===== config.mk =====
export PLATFORM = ihp-sg13g2
export DESIGN_NAME = gam_node_mem_arbiter
export DESIGN_NICKNAME = d
export VERILOG_FILES = /design/src/rtl/gam_node_mem_arbiter.sv
export SDC_FILE = /design/constraint.sdc
export NUM_CORES = 1
export LEC_CHECK = 0
export BUFFER_PORTS_ARGS = -buffer_cell sg13g2_buf_2
export CAP_MARGIN = 20
export CORE_MARGIN = 25
export CORE_UTILIZATION = 40
export DETAILED_ROUTE_END_ITERATION = 16
export PLACE_DENSITY = 0.89
export SLEW_MARGIN = 10
export SYNTH_ARGS = -nofsm -noshare
export SYNTH_HDL_FRONTEND = slang
export SYNTH_SLANG_ARGS = --single-unit

===== constraint.sdc =====
create_clock -name clk -period 2.6 [get_ports clk]
set_clock_uncertainty 0.05 [all_clocks]
set_input_delay 0.26 -clock clk [delete_from_list [all_inputs] [get_ports clk]]
set_output_delay 0.26 -clock clk [all_outputs]
set_load 0.05 [all_outputs]

===== src/rtl/gam_node_mem_arbiter.sv =====
// GAM node memory arbiter: round-robin grant with
// beat locking, lock watchdog and read-return steering.
package GAM_package;
  typedef enum logic {
    READ  = 1'b0,
    WRITE = 1'b1
  } RD_WR_T;
endpackage

module gam_node_mem_arbiter
  import GAM_package::*;
#(
  parameter int ADDR_W   = 8,
  parameter int DATA_W   = 32,
  parameter int LOCK_MAX = 16
) (
  input  logic                clk,
  input  logic                reset,
  input  logic [2:0]          req,
  input  logic [2:0]          lock,
  input  logic [2:0]          rd_wr_i,
  input  logic [3*ADDR_W-1:0] addr_i,
  input  logic [3*DATA_W-1:0] wdata_i,
  output logic [2:0]          gnt,
  output logic                mem_en,
  output logic                mem_rd_wr,
  output logic [ADDR_W-1:0]   mem_addr,
  output logic [DATA_W-1:0]   mem_wdata,
  input  logic [DATA_W-1:0]   mem_rdata,
  output logic [DATA_W-1:0]   rdata,
  output logic [2:0]          rvalid,
  output logic                busy,
  output logic                lock_timeout
);

  localparam int CW = $clog2(LOCK_MAX + 1);

  typedef enum logic {
    IDLE,
    OWNED
  } state_t;

  state_t        state_q;
  logic [2:0]    gnt_q;
  logic [2:0]    gnt_d;
  logic [1:0]    last_q;
  logic [1:0]    last_d;
  logic [CW-1:0] cnt_q;
  logic [CW-1:0] cnt_d;
  logic [CW-1:0] cnt_inc;
  logic [2:0]    rvalid_q;
  logic [2:0]    rvalid_d;
  logic          lock_timeout_q;
  logic          lock_timeout_d;

  logic [1:0]        own;
  logic              beat;
  logic              acc;
  logic              held;
  logic              expire;
  logic              keep;
  logic              sel_rw;
  logic [ADDR_W-1:0] sel_addr;
  logic [DATA_W-1:0] sel_wdata;
  logic [2:0]        pick;
  logic [1:0]        pick_idx;

  // Decode the one-hot grant into the owner index.
  always_comb begin
    own = 2'd0;
    unique case (1'b1)
      gnt_q[2]: own = 2'd2;
      gnt_q[1]: own = 2'd1;
      default:  own = 2'd0;
    endcase
  end

  // Steer the owner's command onto the RAM port.
  always_comb begin
    beat      = |(gnt_q & req);
    acc       = beat & ~reset;
    sel_rw    = rd_wr_i[own];
    sel_addr  = addr_i[int'(own)*ADDR_W +: ADDR_W];
    sel_wdata = wdata_i[int'(own)*DATA_W +: DATA_W];
    mem_en    = acc;
    mem_rd_wr = acc ? sel_rw : READ;
    mem_addr  = acc ? sel_addr : '0;
    mem_wdata = acc ? sel_wdata : '0;
  end

  // Rotating search starting after the last owner.
  always_comb begin
    pick     = 3'b000;
    pick_idx = last_q;
    for (int i = 1; i <= 3; i++) begin
      if (pick == 3'b000 &&
          req[(int'(last_q) + i) % 3]) begin
        pick     = 3'b001 << ((int'(last_q) + i) % 3);
        pick_idx = 2'((int'(last_q) + i) % 3);
      end
    end
  end

  // Lock watchdog and next-grant selection.
  always_comb begin
    cnt_inc        = cnt_q + CW'(1);
    held           = beat & lock[own];
    expire         = held & (cnt_inc >= CW'(LOCK_MAX));
    keep           = held & ~expire;
    gnt_d          = keep ? gnt_q : pick;
    cnt_d          = keep ? cnt_inc : '0;
    last_d         = last_q;
    if (!keep && pick != 3'b000) begin
      last_d = pick_idx;
    end
    lock_timeout_d = lock_timeout_q | expire;
    rvalid_d       = '0;
    if (acc && sel_rw == READ) begin
      rvalid_d = gnt_q;
    end
  end

  // Arbiter state, grant and return strobes.
  always_ff @(posedge clk) begin
    if (reset) begin
      state_q        <= IDLE;
      gnt_q          <= '0;
      last_q         <= 2'd2;
      cnt_q          <= '0;
      rvalid_q       <= '0;
      lock_timeout_q <= 1'b0;
    end else begin
      state_q        <= (gnt_d != 3'b000) ? OWNED : IDLE;
      gnt_q          <= gnt_d;
      last_q         <= last_d;
      cnt_q          <= cnt_d;
      rvalid_q       <= rvalid_d;
      lock_timeout_q <= lock_timeout_d;
    end
  end

  assign gnt          = gnt_q;
  assign busy         = (state_q == OWNED);
  assign rvalid       = rvalid_q & {3{~reset}};
  assign rdata        = (rvalid != 3'b000) ? mem_rdata : '0;
  assign lock_timeout = lock_timeout_q;

endmodule


# After elaboration in Yosys (flattened, before gate mapping)
# Cells that the tools add are included.
[totals] regBits=15 inputBits=163 word_cells=76
[classes] n_addsub=4 div_mod_pow=3 n_lt_le_gt_ge=5 shift=5 muxes=26 n_bitwise=12 n_reduce_logical=15
[op_table] cell="32-bit by 4-bit < comparator with 1-bit output, second input constant" n=3
[op_table] cell="32-bit by 3-bit remainder unit with 32-bit output, second input constant" n=3
[op_table] cell="96-bit by 8-bit indexed part select with 32-bit output" n=1
[op_table] cell="1-bit by 32-bit << shifter with 3-bit output, first input constant" n=3
[op_table] cell="32-bit 2-to-1 mux" n=2
[op_table] cell="24-bit by 6-bit indexed part select with 8-bit output" n=1
[op_table] cell="3-bit 2-to-1 mux" n=4
[op_table] cell="3-bit nonzero test" n=4
[op_table] cell="1-bit binary-select mux with 2-bit select" n=5
[op_table] cell="1-bit 2-to-1 mux" n=10
[op_table] cell="8-bit 2-to-1 mux" n=1
[op_table] cell="2-bit by 2-bit adder with 3-bit output, second input constant" n=2
[op_table] cell="3-bit AND" n=2
[op_table] cell="3-bit zero test" n=2
[op_table] cell="2-bit 2-to-1 mux" n=3
[op_table] cell="5-bit by 1-bit adder with 5-bit output, second input constant" n=1
[op_table] cell="5-bit greater-or-equal comparator, second input constant" n=1
[op_table] cell="1-bit inverter" n=5
[op_table] cell="1-bit AND" n=4
[op_table] cell="1-bit logical AND" n=4
[op_table] cell="2-bit one-hot mux with 2 select lines" n=1
[op_table] cell="2-bit OR reduction" n=2
[op_table] cell="2-bit by 1-bit adder with 3-bit output, second input constant" n=1
[op_table] cell="2-bit by 3-bit < comparator with 1-bit output, second input constant" n=1
[op_table] cell="other kinds (4)" n=4

# Logic depth before layout (Yosys ltp)
# Gate-level depths: netlist of the first run.
[depth] word_depth=15 ltp_mapped=7 ltp_nobuf=5

# Worst setup path after synthesis of the first run
# Ideal clock, no wire load.
[synth_path] path_type="register -> output" startpoint="register gnt_q[2] (netlist: gnt[2])" endpoint="output port mem_addr[0]" arrival_time_ns=1.251 required_time_ns=2.290 path_slack_ns=1.039 path_stages_with_launch=7 n_path_buf=3 path_cell_list="dfrbpq_1 -> buf_8 -> a221oi_1 -> or2_1 -> buf_2 -> buf_2 -> nor2_1"
[synth_between] elab_chain_len=4
[synth_lines] element="from (decl)" line="44" rtl="logic [2:0] gnt_q;"
[synth_lines] element="from (signal assigned)" line="134" rtl="gnt_q <= gnt_d;"
[synth_lines] element="branches (longest 3 deep; another with 24-bit by 6-bit indexed part select with 8-bit output)"
[synth_lines] element="8-bit 2-to-1 mux (*)" line="87" rtl="mem_addr = acc ? sel_addr : '0;"
[synth_lines] element="to (decl)" line="27" rtl="output logic [ADDR_W-1:0] mem_addr,"
# Every way passes the cells marked *.

# Worst setup path after layout of the first run
[layout_path] startpoint="register gnt_q[2] (netlist: gnt[2])" endpoint="output port mem_wdata[15]"
[layout_between] elab_chain_len=4
[layout_lines] element="branches (longest 3 deep; another with 96-bit by 8-bit indexed part select with 32-bit output)"
[layout_lines] element="32-bit 2-to-1 mux (*)" line="88" rtl="mem_wdata = acc ? sel_wdata : '0;"
[layout_lines] element="to (decl)" line="28" rtl="output logic [DATA_W-1:0] mem_wdata,"
# Marked as above.

==> impl_metrics.py, run 1 <==
metrics = {
    "outcome": {
        "outcome": "finished, final reports clean",
    },
    "critical_path": {
        "r2r_cells": 8,
        "cp_common_cell": "buf_1",
        "crit_path_max_fanout": 8,
        "crit_required_ps": 2290,
        "cp-start-kind": "register",
        "path_class": "reg -> out",
        "crit_path_max_incr_delay_ps": 260,
        "cp.arrival_ps": 1660,
        "cp_slowest_cell": "dfrbpq_1",
        "cp_cell_sequence": "buf_1 -> buf_1 -> buf_1 -> mux2_1 -> a22oi_1 -> nor2_1 -> buf_2",
        "crit_path_end_kind": "output pin",
    },
    "yosys": {
        "syn_inst": 262,
        "synthFlopType": "dfrbpq_1",
        "ys_types": 29,
        "mappedNetlistArea_um2": 3370,
        "synth_warnings": 1,
        "yosys-top-cells-area": "mux2_1, dfrbpq_1, a22oi_1",
        "synth_seq_cells": 15,
        "postSynthAreaPerCell_um2": 12.9,
        "synth_top_area_frac": 0.226,
        "yosysTopAreaCell": "mux2_1",
        "ys_seq_area_frac": 0.218,
    },
    "finish": {
        "final_core_util": 0.730,
        "final_cells": 535,
        "diodes": 0,
        "fin_area_um2": 5790,
        "syn_to_final_growth_pct": 71.6,
        "drive_gt1_frac": 0.469,
        "finish.net_count": 699,
    },
    "die": {
        "std_cell_rows": 23,
        "start_util": 0.426,
        "die_h_um": 142,
        "nWellTaps": 0,
        "fp.dieArea_um2": 20100,
        "die_w_um": 142,
        "ios": 245,
        "core_um2": 7930,
    },
    "timing": {
        "clock.fmax_ghz": 0.508,
        "finalCritPeriodShare": 0.757,
        "hold_viol": 0,
        "tightest_slew_ps": 256,
        "tns_ps": 0,
        "drv_fanout": 0,
        "period_minus_slack_ps": 1970,
        "report.final.slew_viol_count": 0,
        "maxSlewHeadroom": 0.898,
        "setup_viol": 0,
        "setup_slack_ps": 632,
        "rsz0062_at_grt": "no",
    },
    "global_route": {
        "grt_pass1_wl_mm": 22.6,
        "antenna_found_initial": 0,
        "grt_pass1_vias": 2812,
        "grt_max_degree": 9,
        "grt_usage": 0.108,
        "grt_overflow_total": 0,
    },
    "pwr": {
        "power_density_nw_per_um2": 133,
        "power.leakage_nw": 170,
        "ir_drop_v": 0.00152,
    },
    "placed_design": {
        "place_ws_ps": 853,
        "postPlaceCellArea_um2": 5710,
        "place_inst": 529,
        "port_buffers": 244,
        "place.gp.congestion": 0.633,
        "hpwl_mm": 15.3,
    },
    "detailed_routing": {
        "via_count": 2897,
        "antenna_left": 0,
        "wl_per_cell_um": 31.7,
        "routed_wl_mm": 17.0,
        "drc_errors": 0,
        "drt_iter0_markers": 228,
        "drt_pass1_iterations": 4,
        "viasPerCell": 5.41,
    },
    "clocking": {
        "cts_setup_buffers": 0,
        "cts_made_buffers": 5,
        "cts_tree": "done",
        "clockRootBuffer": "buf_4",
        "clkTransAtPathRegs_ps": 40,
        "clk_path_buf_depth": 2,
        "cts_hold_buf": 0,
        "h-tree-depth": 2,
        "clk_latency_ps": 180,
        "numClockSinks": 15,
        "cts_resized": 0,
    },
    "run": {
        "maxCapViolCount": 0,
    },
    "worst_hold_path": {
        "hold_class": "reg -> reg",
        "hold_depth": 1,
    },
}
==> cell families (layout without fill, tap and decap cells) <==
kind of cell    Yosys count  after routing  share of synthesized area
compound gates           53             53                      0.168
xor+xnor                  4              4                     0.0172
buf+inv                  26            285                     0.0667
flops                    15             15                      0.218
mux                      42             42                      0.226
other cells               2             16                    0.00430
simple gates            120            120                      0.300
==> Yosys cell counts, types with 2 or more instances <==
cell type and count:
nor2_1 52, a22oi_1 43, mux2_1 42, and2_1 36, buf_1 16, dfrbpq_1 15
nor2b_1 9, nand2_1 6, buf_2 5, a21oi_1 4, o21ai_1 4, or2_1 4
inv_1 3, a221oi_1 2, buf_8 2, nand2b_1 2, nand3_1 2, nor3_1 2
xnor2_1 2, xor2_1 2
==> stage by stage <==
stage / power, mW / hold WS (ps)
2_1_floorplan: 0.507 / 201
3_3_place_gp: 0.632 / 208
3_5_place_dp: 0.641 / 216
4_1_cts: 0.770 / 227
5_1_grt: 0.802 / 252
6_report: 0.769 / 224
==> power by group <==
group / internal (mW) / switching [mW]
Clock: 0.0715 / 0.0555
Combinational: 0.148 / 0.167
Sequential: 0.321 / 0.00605
Total: 0.540 / 0.229
==> critical path, delay by kind of cell, from the launching register on <==
| family | cells | cell delay [ps] |
|---|---|---|
| flops | 1 | 260 |
| simple gates | 1 | 60 |
| compound gates | 1 | 100 |
| mux | 1 | 210 |
| buf+inv | 4 | 850 |
==> metal layers <==
metal / vias up / GRT usage / wire length [um]
Metal1: 1467 / - / -
Metal2: 1333 / 0.314 / 10400
Metal3: 97 / 0.136 / 5930
Metal4: 0 / 0.00349 / 672
Metal5: - / 0 / 0
==> layout by cell type (no fill, tap or decap), types with 2 or more instances in the layout <==
cell / instances
buf_2: 244
nor2_1: 52
a22oi_1: 43
mux2_1: 42
and2_1: 36
buf_1: 32
dfrbpq_1: 15
tiehi: 15
nor2b_1: 9
nand2_1: 6
buf_4: 5
or2_1: 4
inv_1: 4
o21ai_1: 4
a21oi_1: 4
nor3_1: 2
a221oi_1: 2
nand2b_1: 2
xnor2_1: 2
nand3_1: 2
xor2_1: 2
==> final timing paths <==
path                            startpoint       endpoint  slack, ps
worst min-delay path              cnt_q[4]       cnt_q[3]        220
worst max register to register      gnt[2]         gnt[1]       1040
worst max-delay path                gnt[2]  mem_wdata[15]        630
worst min register to register    cnt_q[4]       cnt_q[3]        220
==> state kept, by name, indices dropped and copies added, names as in the netlist <==
name          count
rvalid_q          3
lock_timeout      1
gnt               3
busy              1
last_q            2
cnt_q             5
==> area by class of cell <==
class,instances,area [um2]
fill,440,2140
multi-input combinational,219,2400
inverter,3,16.3
tie,16,116
clock buffer,5,72.6
sequential,15,735
timing repair buffer,276,2450
clock inverter,1,5.44
(Power assumes the default switching activity.)
==> run 2: changes to the inputs <==
ABC_AREA = 1   (was unset)
CORE_UTILIZATION = 38   (was 40)
PLACE_DENSITY = 0.83   (was 0.89)
clock period = 1.9 ns   (was 2.6 ns; I/O delays follow)
==> impl_metrics.py, run 2 <==
metrics = {
    "pwr": {
        "fin_total_pwr_mw": 2.96,
        "switching_power_mw": 1.49,
        "power.leakage_nw": 230,
        "ir_drop_v": 0.00509,
        "clkPwrFrac": 0.057,
        "pwr-share-seq": 0.192,
        "p_comb_frac": 0.751,
        "intPower_mw": 1.47,
        "swShare": 0.503,
        "power_density_nw_per_um2": 486,
    },
    "timing": {
        "setup_viol": 0,
        "clock.fmax_ghz": 0.623,
        "rsz0062_at_grt": "no",
        "finalCritPeriodShare": 0.845,
        "report.final.slew_viol_count": 0,
        "hold_viol": 0,
        "maxSlewHeadroom": 0.869,
        "setup_slack_ps": 294,
        "period_minus_slack_ps": 1610,
        "drv_fanout": 0,
        "tns_ps": 0,
        "tightest_slew_ps": 328,
    },
    "clocking": {
        "h-tree-depth": 2,
        "cts_resized": 0,
        "cts_setup_buffers": 0,
        "clockRootBuffer": "buf_4",
        "clk_path_buf_depth": 2,
        "numClockSinks": 15,
        "cts_made_buffers": 5,
        "cts_hold_buf": 0,
        "clk_latency_ps": 180,
        "cts_tree": "done",
        "clkTransAtPathRegs_ps": 30,
    },
    "detailed_routing": {
        "wl_metal3_mm": 8.35,
        "drc_errors": 0,
        "drt_iter0_markers": 221,
        "antenna_left": 0,
        "routed_wl_mm": 17.0,
        "metal4_length_um": 448,
        "via_count": 3002,
        "routed.top_layer": "Metal4",
        "drt_pass1_iterations": 4,
        "wl_metal2_mm": 8.25,
        "viasPerCell": 5.21,
        "wl_per_cell_um": 29.6,
    },
    "placed_design": {
        "place_inst": 570,
        "place_ws_ps": 358,
        "hpwl_mm": 15.5,
        "place.gp.congestion": 0.656,
        "port_buffers": 244,
        "postPlaceCellArea_um2": 6010,
    },
    "yosys": {
        "ys_types": 25,
        "postSynthAreaPerCell_um2": 12.0,
        "syn_inst": 301,
        "synth_top_area_frac": 0.206,
        "yosysTopAreaCell": "mux2_1",
        "synth_most_common_cell": "nor2_1",
        "synth_warnings": 1,
        "synthFlopType": "dfrbpq_1",
        "ys_seq_area_frac": 0.203,
        "mappedNetlistArea_um2": 3620,
        "yosys-top-cells-area": "mux2_1, dfrbpq_1, a22oi_1",
        "synth_seq_cells": 15,
        "synthTopCellsByCount": "nor2_1, a22oi_1, mux2_1",
    },
    "finish": {
        "syn_to_final_growth_pct": 68.2,
        "mostFrequentLayoutCells": "buf_2, nor2_1, a22oi_1",
        "finish.net_count": 740,
        "final_common_cell": "buf_2",
        "largest_register_ffs": 5,
        "drive_gt1_frac": 0.477,
        "diodes": 0,
        "regMostFlops": "cnt_q",
        "fin_area_um2": 6090,
        "final_cells": 576,
    },
    "die": {
        "fp.dieArea_um2": 21800,
        "ios": 245,
        "die_w_um": 148,
        "std_cell_rows": 25,
        "die_h_um": 148,
        "start_util": 0.395,
        "nWellTaps": 0,
        "core_um2": 9160,
    },
    "global_route": {
        "grt_overflow_total": 0,
        "grt_usage": 0.100,
        "grt_pass1_vias": 2958,
        "antenna_found_initial": 0,
        "grt_pass1_wl_mm": 23.5,
        "grt_max_degree": 9,
    },
    "critical_path": {
        "cp-start-kind": "register",
        "path_class": "reg -> out",
        "crit_path_max_fanout": 8,
        "crit_required_ps": 1660,
        "cp.arrival_ps": 1370,
        "crit_path_end_kind": "output pin",
    },
    "worst_hold_path": {
        "hold_class": "in -> reg",
    },
    "outcome": {
        "outcome": "finished, final reports clean",
    },
    "run": {
        "maxCapViolCount": 0,
    },
}
[run 2: cell count changes after synthesis, sizes merged, moves of 11 or more]
cell and delta:
nand3 +11, and2 -33, nand2 +26, nor2 +11, nor2b +30, inv +12
[run 2: metal layers]
| layer | global-route usage | up-vias |
|---|---|---|
| Metal5 | 0 | - |
| Metal4 | 0 | 0 |
| Metal3 | 0.169 | 87 |
| Metal2 | 0.240 | 1340 |
| Metal1 | - | 1575 |
[run 2: kinds of logic after synthesis]
family,Yosys count,synth area share
simple gates,158,0.369
compound gates,48,0.142
mux,41,0.206
buf+inv,35,0.0682
flops,15,0.203
xor+xnor,2,0.00802
other cells,2,0.00401
[run 2: area by class of cell]
type,instances,area [um2]
multi-input cells,249,2630
repair buffers,275,2440
inverters,15,94.3
fillers,525,3070
clock inverters,1,5.44
flip-flops and latches,15,735
tie cells,16,116
clock buffers,5,72.6
[run 2: power groups by stage]
stage	registers, mW	clock network, mW	logic, mW
floorplan	0.632	0	1.54
global placement	0.571	0	2.15
detailed placement	0.573	0	2.21
CTS	0.569	0.176	2.21
global route	0.575	0.190	2.39
finish	0.568	0.169	2.22
[run 2: per-stage QoR]
| step | hold slack (ps) | util |
|---|---|---|
| after global placement | 207 | 0.656 |
| final | 143 | 0.665 |
| after CTS | 143 | 0.665 |
| after detailed placement | 213 | 0.656 |
| after global routing | 144 | 0.665 |
| after floorplan | 193 | - |
[run 2: critical path: stages (launching register included)]
cell and delay (ps):
dfrbpq_1 220, nand2_1 50, inv_1 30, a221oi_1 140, nor2_2 90, inv_1 70
buf_1 160, buf_1 190, nor2_1 70, buf_2 150
[run 2: path summary, 6_finish.rpt]
| path | start | end | slack (ps) | cells after the start |
|---|---|---|---|---|
| setup / recovery | gnt[1] | mem_wdata[6] | 290 | 9 |
| hold / removal | reset | lock_timeout | 140 | 2 |
| setup reg to reg | last_q[1] | last_q[0] | 320 | 13 |
| hold reg to reg | cnt_q[0] | cnt_q[0] | 220 | 1 |
